The PDK used here is ASAP7 with modified .lib files: the timing, capacitance and power values were changed, while the .lef, .gds and wire RC files are unchanged. All results below are for the modified .lib, and differ from what the original PDK gives.

File: src/rtl/pinky_faddsub.sv
// PinKY multi-cycle float add/subtract unit (addf/subf).
// Float format: sign[15], exponent[14:7] (bias 127), mantissa[6:0] with an implied leading 1.
// Fixed five-state sequence, so every operation has the same latency; specials are carried through unchanged.
module pinky_faddsub #(
  parameter int unsigned GUARD = 3
) (
  input  logic        clk,
  input  logic        reset,
  input  logic        start,
  input  logic        sub,
  input  logic [15:0] op1,
  input  logic [15:0] op2,
  output logic [15:0] result,
  output logic        done,
  output logic        busy
);

  localparam int unsigned SW = 8 + GUARD;  // significand width: hidden bit + 7 mantissa bits + guard bits

  typedef enum logic [2:0] {
    S_IDLE,
    S_UNPACK,
    S_ALIGN,
    S_ADD,
    S_NORM
  } state_t;

  state_t r_state;
  state_t w_next;

  logic [15:0]   r_op1;
  logic [15:0]   r_op2;
  logic          r_sub;
  logic [7:0]    r_ea;
  logic [7:0]    r_eb;
  logic [SW-1:0] r_siga;
  logic [SW-1:0] r_sigb;
  logic [SW:0]   r_sum;
  logic          r_sign;
  logic          r_eff_sub;
  logic          r_special;
  logic [15:0]   r_spec_val;
  logic [15:0]   r_result;
  logic          r_done;
  logic          r_busy;

  // Unpack/compare wires
  logic [7:0]    w_e1;
  logic [7:0]    w_e2;
  logic          w_z1;
  logic          w_z2;
  logic          w_s2;
  logic [14:0]   w_key1;
  logic [14:0]   w_key2;
  logic          w_swap;
  logic [SW-1:0] w_sig1;
  logic [SW-1:0] w_sig2;
  logic          w_special;
  logic [15:0]   w_spec_val;

  // Align wire
  logic [7:0]    w_diff;

  // Normalize/pack wires
  logic          w_carry;
  logic [SW-1:0] w_low;
  logic [4:0]    w_lz;
  logic [SW-1:0] w_shifted;
  logic signed [9:0] w_exp;
  logic [6:0]    w_mant;
  logic [15:0]   w_norm_result;

  assign result = r_result;
  assign done   = r_done;
  assign busy   = r_busy;

  // Leading-zero count over a 16-bit word; returns 16 for an all-zero word.
  function automatic logic [4:0] lzc16(input logic [15:0] v);
    logic [4:0] n;
    logic       found;
    n     = 5'd16;
    found = 1'b0;
    for (int i = 15; i >= 0; i--) begin
      if (!found && v[i]) begin
        n     = 5'(15 - i);
        found = 1'b1;
      end
    end
    return n;
  endfunction

  // State register
  always_ff @(posedge clk or posedge reset) begin
    if (reset) r_state <= S_IDLE;
    else       r_state <= w_next;
  end

  // Next-state logic: linear walk through the stages, start only honoured in IDLE
  always_comb begin
    w_next = r_state;
    case (r_state)
      S_IDLE:   if (start) w_next = S_UNPACK;
      S_UNPACK: w_next = S_ALIGN;
      S_ALIGN:  w_next = S_ADD;
      S_ADD:    w_next = S_NORM;
      S_NORM:   w_next = S_IDLE;
      default:  w_next = S_IDLE;
    endcase
  end

  // Unpack: zero detection, significand build, magnitude swap and special detection
  always_comb begin
    w_e1       = r_op1[14:7];
    w_e2       = r_op2[14:7];
    w_z1       = (w_e1 == 8'h00);
    w_z2       = (w_e2 == 8'h00);
    w_s2       = r_op2[15] ^ r_sub;
    w_key1     = w_z1 ? 15'h0000 : r_op1[14:0];
    w_key2     = w_z2 ? 15'h0000 : r_op2[14:0];
    w_swap     = (w_key2 > w_key1);
    w_sig1     = w_z1 ? '0 : {1'b1, r_op1[6:0], {GUARD{1'b0}}};
    w_sig2     = w_z2 ? '0 : {1'b1, r_op2[6:0], {GUARD{1'b0}}};
    w_special  = (w_e1 == 8'hFF) || (w_e2 == 8'hFF);
    w_spec_val = (w_e1 == 8'hFF) ? r_op1 : {w_s2, r_op2[14:0]};
  end

  assign w_diff = r_ea - r_eb;

  // Normalize and pack the sum, with zero, overflow and underflow handling
  always_comb begin
    w_carry   = r_sum[SW];
    w_low     = r_sum[SW-1:0];
    w_lz      = lzc16({w_low, {(16 - SW){1'b0}}});
    w_shifted = w_low << w_lz;
    if (w_carry) begin
      w_exp  = $signed({2'b00, r_ea}) + 10'sd1;
      w_mant = 7'(r_sum >> (GUARD + 1));
    end else begin
      w_exp  = $signed({2'b00, r_ea}) - $signed({5'b00000, w_lz});
      w_mant = 7'(w_shifted >> GUARD);
    end
    if (r_special)               w_norm_result = r_spec_val;
    else if (r_sum == '0)        w_norm_result = 16'h0000;
    else if (w_exp > 10'sd254)   w_norm_result = {r_sign, 8'hFF, 7'h00};
    else if (w_exp <= 10'sd0)    w_norm_result = 16'h0000;
    else                         w_norm_result = {r_sign, w_exp[7:0], w_mant};
  end

  // Datapath and registered handshake outputs, advanced per state
  always_ff @(posedge clk or posedge reset) begin
    if (reset) begin
      r_op1      <= '0;
      r_op2      <= '0;
      r_sub      <= 1'b0;
      r_ea       <= '0;
      r_eb       <= '0;
      r_siga     <= '0;
      r_sigb     <= '0;
      r_sum      <= '0;
      r_sign     <= 1'b0;
      r_eff_sub  <= 1'b0;
      r_special  <= 1'b0;
      r_spec_val <= '0;
      r_result   <= '0;
      r_done     <= 1'b0;
      r_busy     <= 1'b0;
    end else begin
      case (r_state)
        S_IDLE: begin
          r_done <= 1'b0;
          if (start) begin
            r_op1  <= op1;
            r_op2  <= op2;
            r_sub  <= sub;
            r_busy <= 1'b1;
          end
        end
        S_UNPACK: begin
          r_ea       <= w_swap ? w_e2 : w_e1;
          r_eb       <= w_swap ? w_e1 : w_e2;
          r_siga     <= w_swap ? w_sig2 : w_sig1;
          r_sigb     <= w_swap ? w_sig1 : w_sig2;
          r_sign     <= w_swap ? w_s2 : r_op1[15];
          r_eff_sub  <= r_op1[15] ^ w_s2;
          r_special  <= w_special;
          r_spec_val <= w_spec_val;
        end
        S_ALIGN: begin
          if (w_diff >= 8'(SW)) r_sigb <= '0;
          else                  r_sigb <= r_sigb >> w_diff;
        end
        S_ADD: begin
          if (r_eff_sub) r_sum <= {1'b0, r_siga} - {1'b0, r_sigb};
          else           r_sum <= {1'b0, r_siga} + {1'b0, r_sigb};
        end
        S_NORM: begin
          r_result <= w_norm_result;
          r_done   <= 1'b1;
          r_busy   <= 1'b0;
        end
        default: ;
      endcase
    end
  end

endmodule
File: config.mk
export PLATFORM = asap7
export DESIGN_NAME = pinky_faddsub
export DESIGN_NICKNAME = d
export VERILOG_FILES = /design/src/rtl/pinky_faddsub.sv
export SDC_FILE = /design/constraint.sdc
export NUM_CORES = 1
export LEC_CHECK = 0
export BC_NLDM_LIB_FILES = /design/modified/asap7sc7p5t_AO_RVT_FF_nldm_211120.lib /design/modified/asap7sc7p5t_INVBUF_RVT_FF_nldm_220122.lib /design/modified/asap7sc7p5t_OA_RVT_FF_nldm_211120.lib /design/modified/asap7sc7p5t_SIMPLE_RVT_FF_nldm_211120.lib /design/modified/asap7sc7p5t_SEQ_RVT_FF_nldm_220123.lib
export BUFFER_PORTS_ARGS = -buffer_cell BUFx4_ASAP7_75t_R
export CORE_MARGIN = 1
export CORE_UTILIZATION = 46
export CORNER = BC
export DETAILED_ROUTE_END_ITERATION = 8
export PLACE_DENSITY = 0.75
export SYNTH_ARGS = -nofsm -noshare
export SYNTH_HDL_FRONTEND = slang
export SYNTH_SLANG_ARGS = --single-unit
export TNS_END_PERCENT = 5
File: constraint.sdc
# times in ps, capacitances in fF
create_clock -name clk -period 290 [get_ports clk]
set_clock_uncertainty 20 [all_clocks]
set_input_delay 43.5 -clock clk [delete_from_list [all_inputs] [get_ports clk]]
set_output_delay 43.5 -clock clk [all_outputs]
set_load 1 [all_outputs]
File: asap7_excerpts/config.mk
# Excerpt of asap7/config.mk
# A value set with ?= is a default, which the design's own settings replace.
export DONT_USE_CELLS          = *x1p*_ASAP7* *xp*_ASAP7*
export DONT_USE_CELLS          += SDF* ICG*
export PLACE_DENSITY ?= 0.60
export MIN_ROUTING_LAYER       ?= M2
export MIN_CLK_ROUTING_LAYER   ?= M4
export MAX_ROUTING_LAYER       ?= M7
File: asap7_excerpts/tech.lef
# Excerpt of asap7/lef/asap7_tech_1x_201209.lef
LAYER M1
  TYPE ROUTING ;
  DIRECTION VERTICAL ;
  PITCH 0.036 ;
  WIDTH 0.018 ;
END M1
LAYER M2
  TYPE ROUTING ;
  DIRECTION HORIZONTAL ;
  WIDTH 0.018 ;
  PITCH 0.045 0.036 ;
END M2
LAYER M3
  TYPE ROUTING ;
  DIRECTION VERTICAL ;
  PITCH 0.036 ;
  WIDTH 0.018 ;
END M3
LAYER M4
  TYPE ROUTING ;
  DIRECTION HORIZONTAL ;
  PITCH 0.048 ;
  WIDTH 0.024 ;
END M4
LAYER M5
  TYPE ROUTING ;
  DIRECTION VERTICAL ;
  PITCH 0.048 ;
  WIDTH 0.024 ;
END M5
LAYER M6
  TYPE ROUTING ;
  DIRECTION HORIZONTAL ;
  PITCH 0.064 ;
  WIDTH 0.032 ;
END M6
LAYER M7
  TYPE ROUTING ;
  DIRECTION VERTICAL ;
  PITCH 0.064 ;
  WIDTH 0.032 ;
  TYPE ROUTING ;
  DIRECTION VERTICAL ;
END M7
# Excerpt of asap7/lef/asap7sc7p5t_28_R_1x_220121a.lef
SITE asap7sc7p5t
  CLASS CORE ;
  SIZE 0.054 BY 0.270 ;
END asap7sc7p5t
File: asap7_excerpts/setRC.tcl
# Excerpt of asap7/setRC.tcl
# kohm/um and fF/um, for estimates until the routed wires are extracted.
set_layer_rc -layer M2 -resistance 4.62311E-02 -capacitance 1.84542E-01
set_layer_rc -layer M3 -resistance 3.63251E-02 -capacitance 1.53955E-01
set_layer_rc -layer M4 -resistance 2.03083E-02 -capacitance 1.89434E-01
set_layer_rc -layer M5 -resistance 1.93005E-02 -capacitance 1.71593E-01
set_layer_rc -layer M6 -resistance 1.18619E-02 -capacitance 1.76146E-01
set_layer_rc -layer M7 -resistance 1.25311E-02 -capacitance 1.47030E-01
set_wire_rc -signal -resistance 3.23151E-02 -capacitance 1.73323E-01
set_wire_rc -clock -resistance 5.13971E-02 -capacitance 1.44549E-01
File: asap7_excerpts/modified/cells.lib
/* modified .lib: these are not the original PDK's values */
/* An excerpt, not the whole library; the values are the modified ones that the flow read. Cells:
   for some kinds of gate, the type with the most total area after synthesis. It also covers part of
   the worst setup path after layout. Delay tables are given for some arcs of that path, cut to the
   rows and columns near its slews and loads. Of an arc's conditions, only those that set its delay
   on the path are kept. Further tables are examples, with their first few index points only. All
   files have the units and conditions of the first. Everything else is left out. */
/* /design/modified/asap7sc7p5t_AO_RVT_FF_nldm_211120.lib (modified) */
library (asap7sc7p5t_AO_RVT_FF_nldm_211120) {
  delay_model : table_lookup;
  capacitive_load_unit (1,ff);
  leakage_power_unit : "1pW";
  time_unit : "1ps";
  voltage_unit : "1V";
  nom_voltage : 0.77;
  lu_table_template (delay_template_7x7_x1) {
    variable_1 : input_net_transition;
    variable_2 : total_output_net_capacitance;
  }
  cell (AO21x1_ASAP7_75t_R) {
    area : 0.08748;
    leakage_power () {
      value : 66.4322;
    }
    pin (Y) {
      direction : output;
      function : "(A1 * A2) + (B)";
      max_capacitance : 46.08;
      timing () {
        related_pin : "A1";
        timing_sense : positive_unate;
        timing_type : combinational;
        cell_rise (delay_template_7x7_x1) {
          index_1 ("5, 10");
          index_2 ("0.72, 1.44, 2.88");
          values ( \
            "9.47523, 11.2232, 14.3541", \
            "10.1499, 11.9007, 15.0275" \
          );
        }
      }
    }
    pin (A1) {
      direction : input;
      capacitance : 0.644808;
    }
    pin (A2) {
      direction : input;
      capacitance : 0.65954;
    }
    pin (B) {
      direction : input;
      capacitance : 0.659842;
    }
  }
}
/* /design/modified/asap7sc7p5t_INVBUF_RVT_FF_nldm_220122.lib (modified) */
library (asap7sc7p5t_INVBUF_RVT_FF_nldm_211120) {
  lu_table_template (delay_template_7x7_x1) {
    variable_1 : input_net_transition;
    variable_2 : total_output_net_capacitance;
  }
  cell (BUFx2_ASAP7_75t_R) {
    area : 0.0729;
    leakage_power () {
      value : 73.9318;
    }
    pin (Y) {
      direction : output;
      function : "A";
      max_capacitance : 92.16;
    }
    pin (A) {
      direction : input;
      capacitance : 0.721303;
    }
  }
  cell (BUFx3_ASAP7_75t_R) {
    area : 0.08748;
    pin (Y) {
      direction : output;
      function : "A";
      max_capacitance : 92.16;
      timing () {
        related_pin : "A";
        timing_sense : positive_unate;
        timing_type : combinational;
        cell_fall (delay_template_7x7_x1) {
          index_1 ("5, 10, 20");
          index_2 ("1.44, 2.88, 5.76, 11.52");
          values ( \
            "7.54869, 8.54713, 10.2313, 13.2059", \
            "8.5493, 9.5485, 11.2284, 14.2042", \
            "10.4616, 11.4584, 13.1415, 16.1252" \
          );
        }
      }
    }
    pin (A) {
      direction : input;
      capacitance : 0.866891;
    }
  }
  cell (INVx1_ASAP7_75t_R) {
    area : 0.04374;
    leakage_power () {
      value : 19.2436;
    }
    pin (Y) {
      direction : output;
      function : "!A";
      max_capacitance : 46.08;
      timing () {
        related_pin : "A";
        timing_sense : negative_unate;
        timing_type : combinational;
        cell_fall (delay_template_7x7_x1) {
          index_1 ("10, 20, 40, 80");
          index_2 ("1.44, 2.88, 5.76");
          values ( \
            "5.15886, 7.39031, 11.6835", \
            "6.60413, 9.33329, 13.812", \
            "8.46086, 12.1513, 17.7124", \
            "10.7412, 15.6137, 23.1575" \
          );
        }
      }
    }
    pin (A) {
      direction : input;
      capacitance : 0.786273;
    }
  }
}
/* /design/modified/asap7sc7p5t_OA_RVT_FF_nldm_211120.lib (modified) */
library (asap7sc7p5t_OA_RVT_FF_nldm_211120) {
  lu_table_template (delay_template_7x7_x1) {
    variable_1 : input_net_transition;
    variable_2 : total_output_net_capacitance;
  }
  power_lut_template (power_template_7x7_x1) {
    variable_1 : input_transition_time;
    variable_2 : total_output_net_capacitance;
  }
  cell (OA21x2_ASAP7_75t_R) {
    area : 0.10206;
    leakage_power () {
      value : 139.704;
    }
    pin (Y) {
      direction : output;
      function : "(A1 * B) + (A2 * B)";
      max_capacitance : 92.16;
      internal_power () {
        related_pin : "B";
        when : "(!A1 * A2)";
        rise_power (power_template_7x7_x1) {
          index_1 ("5, 10, 20");
          index_2 ("1.44, 2.88, 5.76");
          values ( \
            "0.196779, 0.205885, 0.216033", \
            "0.191432, 0.199934, 0.210621", \
            "0.187122, 0.193206, 0.196953" \
          );
        }
      }
    }
    pin (A1) {
      direction : input;
      capacitance : 0.853333;
    }
    pin (A2) {
      direction : input;
      capacitance : 0.894916;
    }
    pin (B) {
      direction : input;
      capacitance : 0.878123;
    }
  }
  cell (OAI21x1_ASAP7_75t_R) {
    area : 0.11664;
    pin (Y) {
      direction : output;
      function : "(!A1 * !A2) + (!B)";
      max_capacitance : 46.08;
      timing () {
        related_pin : "B";
        timing_sense : negative_unate;
        timing_type : combinational;
        when : "(!A1 * A2)";
        cell_rise (delay_template_7x7_x1) {
          index_1 ("5, 10");
          index_2 ("0.72, 1.44");
          values ( \
            "3.38647, 4.15811", \
            "4.32777, 5.30812" \
          );
        }
      }
    }
    pin (A1) {
      direction : input;
      capacitance : 1.71011;
    }
    pin (A2) {
      direction : input;
      capacitance : 1.48891;
    }
    pin (B) {
      direction : input;
      capacitance : 1.90287;
    }
  }
}
/* /design/modified/asap7sc7p5t_SIMPLE_RVT_FF_nldm_211120.lib (modified) */
library (asap7sc7p5t_SIMPLE_RVT_FF_nldm_250407) {
  lu_table_template (delay_template_7x7) {
    variable_1 : input_net_transition;
    variable_2 : total_output_net_capacitance;
  }
  power_lut_template (power_template_7x7) {
    variable_1 : input_transition_time;
    variable_2 : total_output_net_capacitance;
  }
  cell (AND2x2_ASAP7_75t_R) {
    area : 0.08748;
    cell_leakage_power : 65.8004;
    leakage_power () {
      value : 65.8004;
    }
    pin (Y) {
      direction : output;
      function : "(A * B)";
      max_capacitance : 92.16;
      timing () {
        related_pin : "A";
        timing_sense : positive_unate;
        timing_type : combinational;
        cell_rise (delay_template_7x7) {
          index_1 ("5, 10");
          index_2 ("1.44, 2.88, 5.76");
          values ( \
            "11.8744, 13.9077, 17.4151", \
            "12.667, 14.6983, 18.2011" \
          );
        }
      }
    }
    pin (A) {
      direction : input;
      capacitance : 0.650356;
    }
    pin (B) {
      direction : input;
      capacitance : 0.663563;
    }
  }
  cell (FAx1_ASAP7_75t_R) {
    area : 0.20412;
    cell_leakage_power : 100.347;
    leakage_power () {
      value : 100.347;
    }
    pin (CON) {
      direction : output;
      function : "(!A * !B) + (!A * !CI) + (!B * !CI)";
      max_capacitance : 46.08;
      timing () {
        related_pin : "CI";
        timing_sense : negative_unate;
        timing_type : combinational;
        when : "(!A * B)";
        cell_rise (delay_template_7x7) {
          index_1 ("5, 10, 20, 40");
          index_2 ("0.72, 1.44, 2.88");
          values ( \
            "10.1061, 13.0177, 18.6961", \
            "11.1752, 14.1056, 19.8248", \
            "13.4864, 16.4038, 22.1289", \
            "17.2782, 20.8257, 26.8913" \
          );
        }
      }
    }
    pin (SN) {
      direction : output;
      function : "(A * B * !CI) + (A * !B * CI) + (!A * B * CI) + (!A * !B * !CI)";
      max_capacitance : 46.08;
    }
    pin (A) {
      direction : input;
      capacitance : 2.5541;
    }
    pin (B) {
      direction : input;
      capacitance : 2.80247;
    }
    pin (CI) {
      direction : input;
      capacitance : 2.06411;
    }
  }
  cell (NAND2x1_ASAP7_75t_R) {
    area : 0.08748;
    cell_leakage_power : 83.246;
    leakage_power () {
      value : 83.246;
    }
    pin (Y) {
      direction : output;
      function : "(!A) + (!B)";
      max_capacitance : 46.08;
      timing () {
        related_pin : "A";
        timing_sense : negative_unate;
        timing_type : combinational;
        cell_rise (delay_template_7x7) {
          index_1 ("10, 20");
          index_2 ("1.44, 2.88, 5.76");
          values ( \
            "7.52941, 10.1157, 15.1805", \
            "9.69599, 12.3842, 17.4583" \
          );
        }
      }
      internal_power () {
        related_pin : "B";
        rise_power (power_template_7x7) {
          index_1 ("5, 10, 20");
          index_2 ("0.72, 1.44");
          values ( \
            "0.271942, 0.29732", \
            "0.248027, 0.270045", \
            "0.239572, 0.252744" \
          );
        }
      }
    }
    pin (A) {
      direction : input;
      capacitance : 1.42425;
    }
    pin (B) {
      direction : input;
      capacitance : 1.42633;
    }
  }
  cell (NOR2x1_ASAP7_75t_R) {
    area : 0.08748;
    cell_leakage_power : 53.2126;
    leakage_power () {
      value : 53.2126;
    }
    pin (Y) {
      direction : output;
      function : "(!A * !B)";
      max_capacitance : 46.08;
      timing () {
        related_pin : "A";
        timing_sense : negative_unate;
        timing_type : combinational;
        cell_rise (delay_template_7x7) {
          index_1 ("5, 10");
          index_2 ("0.72, 1.44, 2.88");
          values ( \
            "5.01103, 6.40619, 9.13493", \
            "5.91112, 7.35081, 10.0932" \
          );
        }
      }
    }
    pin (A) {
      direction : input;
      capacitance : 1.43806;
    }
    pin (B) {
      direction : input;
      capacitance : 1.45753;
    }
  }
  cell (OR3x1_ASAP7_75t_R) {
    area : 0.08748;
    cell_leakage_power : 79.3593;
    leakage_power () {
      value : 79.3593;
    }
    pin (Y) {
      direction : output;
      function : "(A) + (B) + (C)";
      max_capacitance : 46.08;
      timing () {
        related_pin : "B";
        timing_sense : positive_unate;
        timing_type : combinational;
        cell_fall (delay_template_7x7) {
          index_1 ("5, 10");
          index_2 ("1.44, 2.88, 5.76");
          values ( \
            "12.1976, 14.5822, 18.7182", \
            "12.7863, 15.168, 19.31" \
          );
        }
      }
    }
    pin (A) {
      direction : input;
      capacitance : 0.719065;
    }
    pin (B) {
      direction : input;
      capacitance : 0.674506;
    }
    pin (C) {
      direction : input;
      capacitance : 0.710895;
    }
  }
  cell (TIEHIx1_ASAP7_75t_R) {
    area : 0.04374;
    cell_leakage_power : 0.588095;
    leakage_power () {
      value : 0.588095;
    }
    pin (H) {
      direction : output;
      function : "1";
    }
  }
  cell (XNOR2x2_ASAP7_75t_R) {
    area : 0.16038;
    cell_leakage_power : 118.861;
    leakage_power () {
      value : 118.861;
    }
    pin (Y) {
      direction : output;
      function : "(A * B) + (!A * !B)";
      max_capacitance : 92.16;
      timing () {
        related_pin : "B";
        timing_sense : negative_unate;
        timing_type : combinational;
        when : "!A";
        cell_fall (delay_template_7x7) {
          index_1 ("5, 10");
          index_2 ("1.44, 2.88");
          values ( \
            "15.4728, 17.1075", \
            "16.2289, 17.8603" \
          );
        }
      }
    }
    pin (A) {
      direction : input;
      capacitance : 1.09306;
    }
    pin (B) {
      direction : input;
      capacitance : 1.02448;
    }
  }
}
/* /design/modified/asap7sc7p5t_SEQ_RVT_FF_nldm_220123.lib (modified) */
library (asap7sc7p5t_SEQ_RVT_FF_nldm_220123) {
  lu_table_template (delay_template_7x7) {
    variable_1 : input_net_transition;
    variable_2 : total_output_net_capacitance;
  }
  power_lut_template (passive_power_template_7x1) {
    variable_1 : input_transition_time;
  }
  cell (DFFASRHQNx1_ASAP7_75t_R) {
    area : 0.37908;
    leakage_power () {
      value : 202.111;
    }
    pin (QN) {
      direction : output;
      function : "IQN";
      max_capacitance : 46.08;
      timing () {
        related_pin : "CLK";
        timing_sense : non_unate;
        timing_type : rising_edge;
        cell_rise (delay_template_7x7) {
          index_1 ("5, 10");
          index_2 ("1.44, 2.88, 5.76");
          values ( \
            "28.3331, 32.4138, 39.1884", \
            "29.4007, 33.4834, 40.2566" \
          );
        }
      }
    }
    pin (CLK) {
      direction : input;
      capacitance : 0.503152;
      internal_power () {
        when : "(!D * !RESETN * !SETN * !QN)";
        rise_power (passive_power_template_7x1) {
          index_1 ("5, 10, 20");
          values ( \
            "0.377985, 0.372516, 0.367218" \
          );
        }
      }
    }
    pin (D) {
      direction : input;
      capacitance : 0.623429;
    }
    pin (RESETN) {
      direction : input;
      capacitance : 0.802909;
    }
    pin (SETN) {
      direction : input;
      capacitance : 1.16446;
    }
    ff (IQN,IQNN) {
      clear : "!SETN";
      clocked_on : "CLK";
      next_state : "!D";
      preset : "!RESETN";
    }
  }
}
The following results are with the modified .lib, not the original.
* Cells and area after synthesis, for the excerpt's cell types
** Instances and area
- DFFASRHQNx1 :: number 120, area of all instances 45.490 um^2
- NAND2x1 :: number 85, area of all instances 7.436 um^2
- OA21x2 :: number 69, area of all instances 7.042 um^2
- AO21x1 :: number 68, area of all instances 5.949 um^2
- OR3x1 :: number 57, area of all instances 4.986 um^2
- XNOR2x2 :: number 31, area of all instances 4.972 um^2
- BUFx2 :: number 65, area of all instances 4.738 um^2
- INVx1 :: number 105, area of all instances 4.593 um^2
- OAI21x1 :: number 27, area of all instances 3.149 um^2
- AND2x2 :: number 35, area of all instances 3.062 um^2
- FAx1 :: number 10, area of all instances 2.041 um^2
- NOR2x1 :: number 20, area of all instances 1.750 um^2
- TIEHIx1 :: number 1, area of all instances 0.044 um^2
- other types (29) :: number 253, area of all instances 30.574 um^2
- total :: number 946, area of all instances 125.825 um^2

* Slew, load and delay along the final worst setup path
Extracted parasitics: loads include the wires, and delays are computed at the effective capacitance, not at the whole load.
** Start of the path
- Path type :: register -> register
- Launch clock arrival :: 42.8 ps
** Arcs
- DFFASRHQNx1 :: timing arc CLK->QN, edges rise->rise, wire delay to the input 0.0 ps, input slew 6.9 ps, load capacitance 1.80 fF, cell delay 29.7 ps, arrival at the output 72.5 ps
- INVx1 :: timing arc A->Y, edges rise->fall, wire delay to the input 0.1 ps, input slew 14.6 ps, load capacitance 2.47 fF, cell delay 7.5 ps, arrival at the output 80.1 ps
- NAND2x1 :: timing arc A->Y, edges fall->rise, wire delay to the input 0.2 ps, input slew 10.4 ps, load capacitance 2.36 fF, cell delay 9.2 ps, arrival at the output 89.5 ps
- FAx1 :: timing arc CI->CON, edges rise->fall, wire delay to the input 0.3 ps, input slew 13.0 ps, load capacitance 2.12 fF, cell delay 14.4 ps, arrival at the output 104.1 ps
- FAx1 :: timing arc CI->CON, edges fall->rise, wire delay to the input 0.1 ps, input slew 23.2 ps, load capacitance 2.13 fF, cell delay 19.8 ps, arrival at the output 124.0 ps
- FAx1 :: timing arc CI->CON, edges rise->fall, wire delay to the input 0.2 ps, input slew 30.4 ps, load capacitance 2.16 fF, cell delay 18.2 ps, arrival at the output 142.4 ps
- FAx1 :: timing arc CI->CON, edges fall->rise, wire delay to the input 0.1 ps, input slew 24.8 ps, load capacitance 0.84 fF, cell delay 14.9 ps, arrival at the output 157.4 ps
- INVx1 :: timing arc A->Y, edges rise->fall, wire delay to the input 0.0 ps, input slew 22.7 ps, load capacitance 2.10 fF, cell delay 8.1 ps, arrival at the output 165.6 ps
- FAx1 :: timing arc CI->CON, edges fall->rise, wire delay to the input 0.1 ps, input slew 10.4 ps, load capacitance 2.10 fF, cell delay 16.8 ps, arrival at the output 182.5 ps
- FAx1 :: timing arc CI->CON, edges rise->fall, wire delay to the input 0.1 ps, input slew 32.2 ps, load capacitance 1.02 fF, cell delay 14.5 ps, arrival at the output 197.0 ps
- XNOR2x2 :: timing arc B->Y, edges fall->rise, wire delay to the input 0.1 ps, input slew 18.7 ps, load capacitance 1.13 fF, cell delay 14.8 ps, arrival at the output 211.9 ps
- XNOR2x2 :: timing arc B->Y, edges rise->fall, wire delay to the input 0.1 ps, input slew 5.3 ps, load capacitance 0.79 fF, cell delay 14.8 ps, arrival at the output 226.8 ps
- OR3x2 :: timing arc C->Y, edges fall->fall, wire delay to the input 0.1 ps, input slew 4.4 ps, load capacitance 6.20 fF, cell delay 17.3 ps, arrival at the output 244.1 ps
- BUFx3 :: timing arc A->Y, edges fall->fall, wire delay to the input 1.9 ps, input slew 14.8 ps, load capacitance 3.92 fF, cell delay 11.0 ps, arrival at the output 257.0 ps
- BUFx3 :: timing arc A->Y, edges fall->fall, wire delay to the input 0.2 ps, input slew 6.4 ps, load capacitance 6.68 fF, cell delay 10.8 ps, arrival at the output 267.9 ps
- OR3x1 :: timing arc C->Y, edges fall->fall, wire delay to the input 0.5 ps, input slew 9.4 ps, load capacitance 2.36 fF, cell delay 14.4 ps, arrival at the output 282.8 ps
- OA22x2 :: timing arc B1->Y, edges fall->fall, wire delay to the input 0.1 ps, input slew 9.8 ps, load capacitance 0.79 fF, cell delay 14.1 ps, arrival at the output 297.0 ps
- OR3x1 :: timing arc B->Y, edges fall->fall, wire delay to the input 0.1 ps, input slew 5.3 ps, load capacitance 2.04 fF, cell delay 13.1 ps, arrival at the output 310.2 ps
- OAI21x1 :: timing arc B->Y, edges fall->rise, wire delay to the input 0.2 ps, input slew 8.8 ps, load capacitance 0.74 fF, cell delay 4.1 ps, arrival at the output 314.5 ps
** At the end point
- Arrival :: 314.6 ps
- Data required time :: 298.1 ps
- Setup slack :: -16.5 ps

The following results are with the modified .lib, not the original.
==> run summary <==
Total grt overflow: 0
H-tree depth: 4
First-pass GRT wire length: 4300 um
Final hold slack: -0.588 ps
Via Count: 9,711
Crit-path max FO: 7
Worst-path cell chain: INVx1 -> NAND2x1 -> FAx1 -> FAx1 -> FAx1 -> FAx1 -> INVx1 -> FAx1 -> FAx1 -> XNOR2x2 -> XNOR2x2 -> OR3x2 -> BUFx3 -> BUFx3 -> OR3x1 -> OA22x2 -> OR3x1 -> OAI21x1
Synth warnings: 1
N_diodes: 0
Post-route DRC: 0
Max Freq: 3.26 GHz
Final period util: 106%
Power consumption: 7020 uW
Layout fillers: 1,350
Maximum VDD drop: 13.6 mV
CTS Buf Count: 17
Routed len/inst: 2.03 um
Failing checks: negative hold slack, negative setup slack
Min-Delay Endpoint: r_op1[8]
RSZ-0062 raised after global routing: true
Largest incremental delay on the critical path: 30 ps
Die area: 344 um^2
Avg Cell Area, Syn: 0.133 um^2
Most used DFF post-synth: DFFASRHQNx1
Worst Hold Class: input port to flop
Slew margin rel.: 63.8%
Startpoint Class: flop
Layout cell share with drive strength beyond 1: 38.2%
FF-to-FF End: r_sigb[2]
Gr usage total: 9.55%
CTS tree: done
Die W: 18.5 um
IO buf count: 53
Ys async rst share: 100%
DP HPWL: 2030 um
DR vias/cell: 7.36
Top-level port count: 54
Setup Crit Path Kind: flop to flop
Routed WL: 2680 um
Pre-antenna DRT Iters: 4
Yosys cell types: 42
Cell count of the worst hold path: 3
Cells after synthesis: 946
Top-area cell type share of the netlist area: 36.2%
Setup violation total in the final timing report: 24
Sequential share of the synthesized area: 36.2%
P_leak: 0.0796 uW
Synth area leaders: DFFASRHQNx1 36%, NAND2x1 5.9%, OA21x2 5.6%
Reg2reg setup slack: -16 ps
# rows: 60
Growth of design area from synthesis to finish: 18.8%
CP required: 298 ps
Minimum clock period: 306 ps
Clk sinks: 120
Max-slew violations: 0
Hold path start: op1[8]
Clk root buf: BUFx4
Multi-input logic area: 70.8 um^2
CP max stage cell: DFFASRHQNx1
Clock Latency Late Sink: 44 ps
Commonest non-fill, non-tap cells in the layout: 120 x DFFASRHQNx1, 120 x TIEHIx1, 103 x INVx1
R2R cell count: 18
Detail Route Antenna Nets: 0
Number of global-route vias before repair: 8,483
#FFs+latches synth: 120
Final WS setup: -16.5 ps
CP endpoint kind: flop
Die Y: 18.5 um
Status: finished, violations left
Clock tree buffer depth: 2
Pwr dens: 47,000 nW/um^2
Sequential Area: 45.5 um^2
Most frequent CP cell: FAx1
Hold Violations, Final: 8
WP data arrival: 315 ps
Global placement routability congestion: 0.610
Worst-path clk slew: 10 ps
Final net count: 1,234
Post-synth top area cell: DFFASRHQNx1
Synth Cell Area: 126 um^2
Slew @ Worst Pin: 116 ps
Crit Reg-Reg Startpoint: r_eb[0]
Largest net degree at the start of global routing: 52
Core area: 267 um^2
Maxcap violations: 0
Starting DRC count in detailed routing: 249
Initial core utilization: 47.2%
sequential cells by signal, indices dropped and copies added, names as in the netlist, 3 cells and up:
register    flops
r_ea            8
r_eb            8
r_op1          16
r_op2          16
r_siga          8
r_sigb         11
r_spec_val     16
r_state         3
r_sum          12
result         16
cell usage after synthesis, drive strengths merged (7+ instances only):
cell and instances:
DFFASRHQN 120, INV 105, NAND2 85, AO21 76, OA21 69, BUF 67
OR3 57, OA211 54, AND2 35, XNOR2 31, AND3 28, AOI21 27
OAI21 27, NOR2 20, OR2 17, AND4 16, AOI22 12, OR4 12
FA 10, MAJ 10, XOR2 9, AO22 8, OA22 8, AO221 7
how the worst max path moves through the flow:
stage	from	to	slack, ps	depth (start not counted)
4_1_cts	r_eb[0]	r_sigb[0]	-15	17
6_report	r_eb[0]	r_sigb[2]	-16	18
2_1_floorplan	r_sum[9]	result[1]	-26	14
3_3_place_gp	r_eb[0]	r_sigb[0]	-11	17
5_1_grt	r_eb[0]	r_sigb[1]	-21	18
3_5_place_dp	r_eb[0]	r_sigb[0]	-14	17
per-layer routing:
metal	vias up	GRT usage, %	wire length (um)
M7	-	0	0
M6	0	0	0
M5	0	1.47	35
M4	40	2.08	262
M3	634	19.0	1340
M2	5401	24.1	1040
M1	3636	-	-
metrics by stage:
| step | instances | util (%) | setup WS (ps) | TNS, ps | area [um^2] |
|---|---|---|---|---|---|
| after floorplan | 1065 | - | -25.8 | -506 | 131 |
| after global placement | 1249 | 53.2 | -10.9 | -77.3 | 142 |
| after detailed placement | 1249 | 53.2 | -13.8 | -117 | 142 |
| after CTS | 1314 | 55.9 | -14.5 | -132 | 149 |
| after global routing | 1320 | 56.0 | -20.8 | -309 | 150 |
| final | 1320 | 56.0 | -16.5 | -156 | 150 |
report_power, final:
group / internal (uW) / switching (uW) / leakage (uW)
clock network: 276 / 310 / 0.00320
logic: 2380 / 2400 / 0.0611
registers: 1250 / 406 / 0.0153
cell families after synthesis:
family,after synthesis,share of synthesized area (%)
AO/OA/AOI/OAI,308,27.6
flip-flops,120,36.2
adder cells (fa/ha/maj),20,2.67
XOR/XNOR,40,5.10
AND/OR/NAND/NOR,285,20.8
other,1,0.0348
buffers and inverters,172,7.65
area by class of cell:
| cell class | instances | share of cell area [%] |
|---|---|---|
| clock buffers | 17 | 2.25 |
| clock inverters | 14 | 0.751 |
| inverters | 105 | 3.09 |
| multi-input cells | 653 | 47.3 |
| flip-flops and latches | 120 | 30.4 |
| well taps | 120 | 2.34 |
| tie cells | 120 | 3.51 |
| repair buffers | 171 | 10.3 |
worst max-delay path: cells and delay by family, from the launching register on:
family,cells,cell delay (ps)
AO/OA/AOI/OAI,2,18
flip-flops,1,30
XOR/XNOR,2,30
AND/OR/NAND/NOR,4,54
adder cells (fa/ha/maj),6,99
buffers and inverters,4,37
repair_timing:
action                     CTS  global route
hold endpoints to repair    34             8
resized for setup            3             1
pin swaps                    5             2
hold buffers                34             6
setup buffers                0             0
setup endpoints to repair   25            25
(Power assumes the default switching activity.)
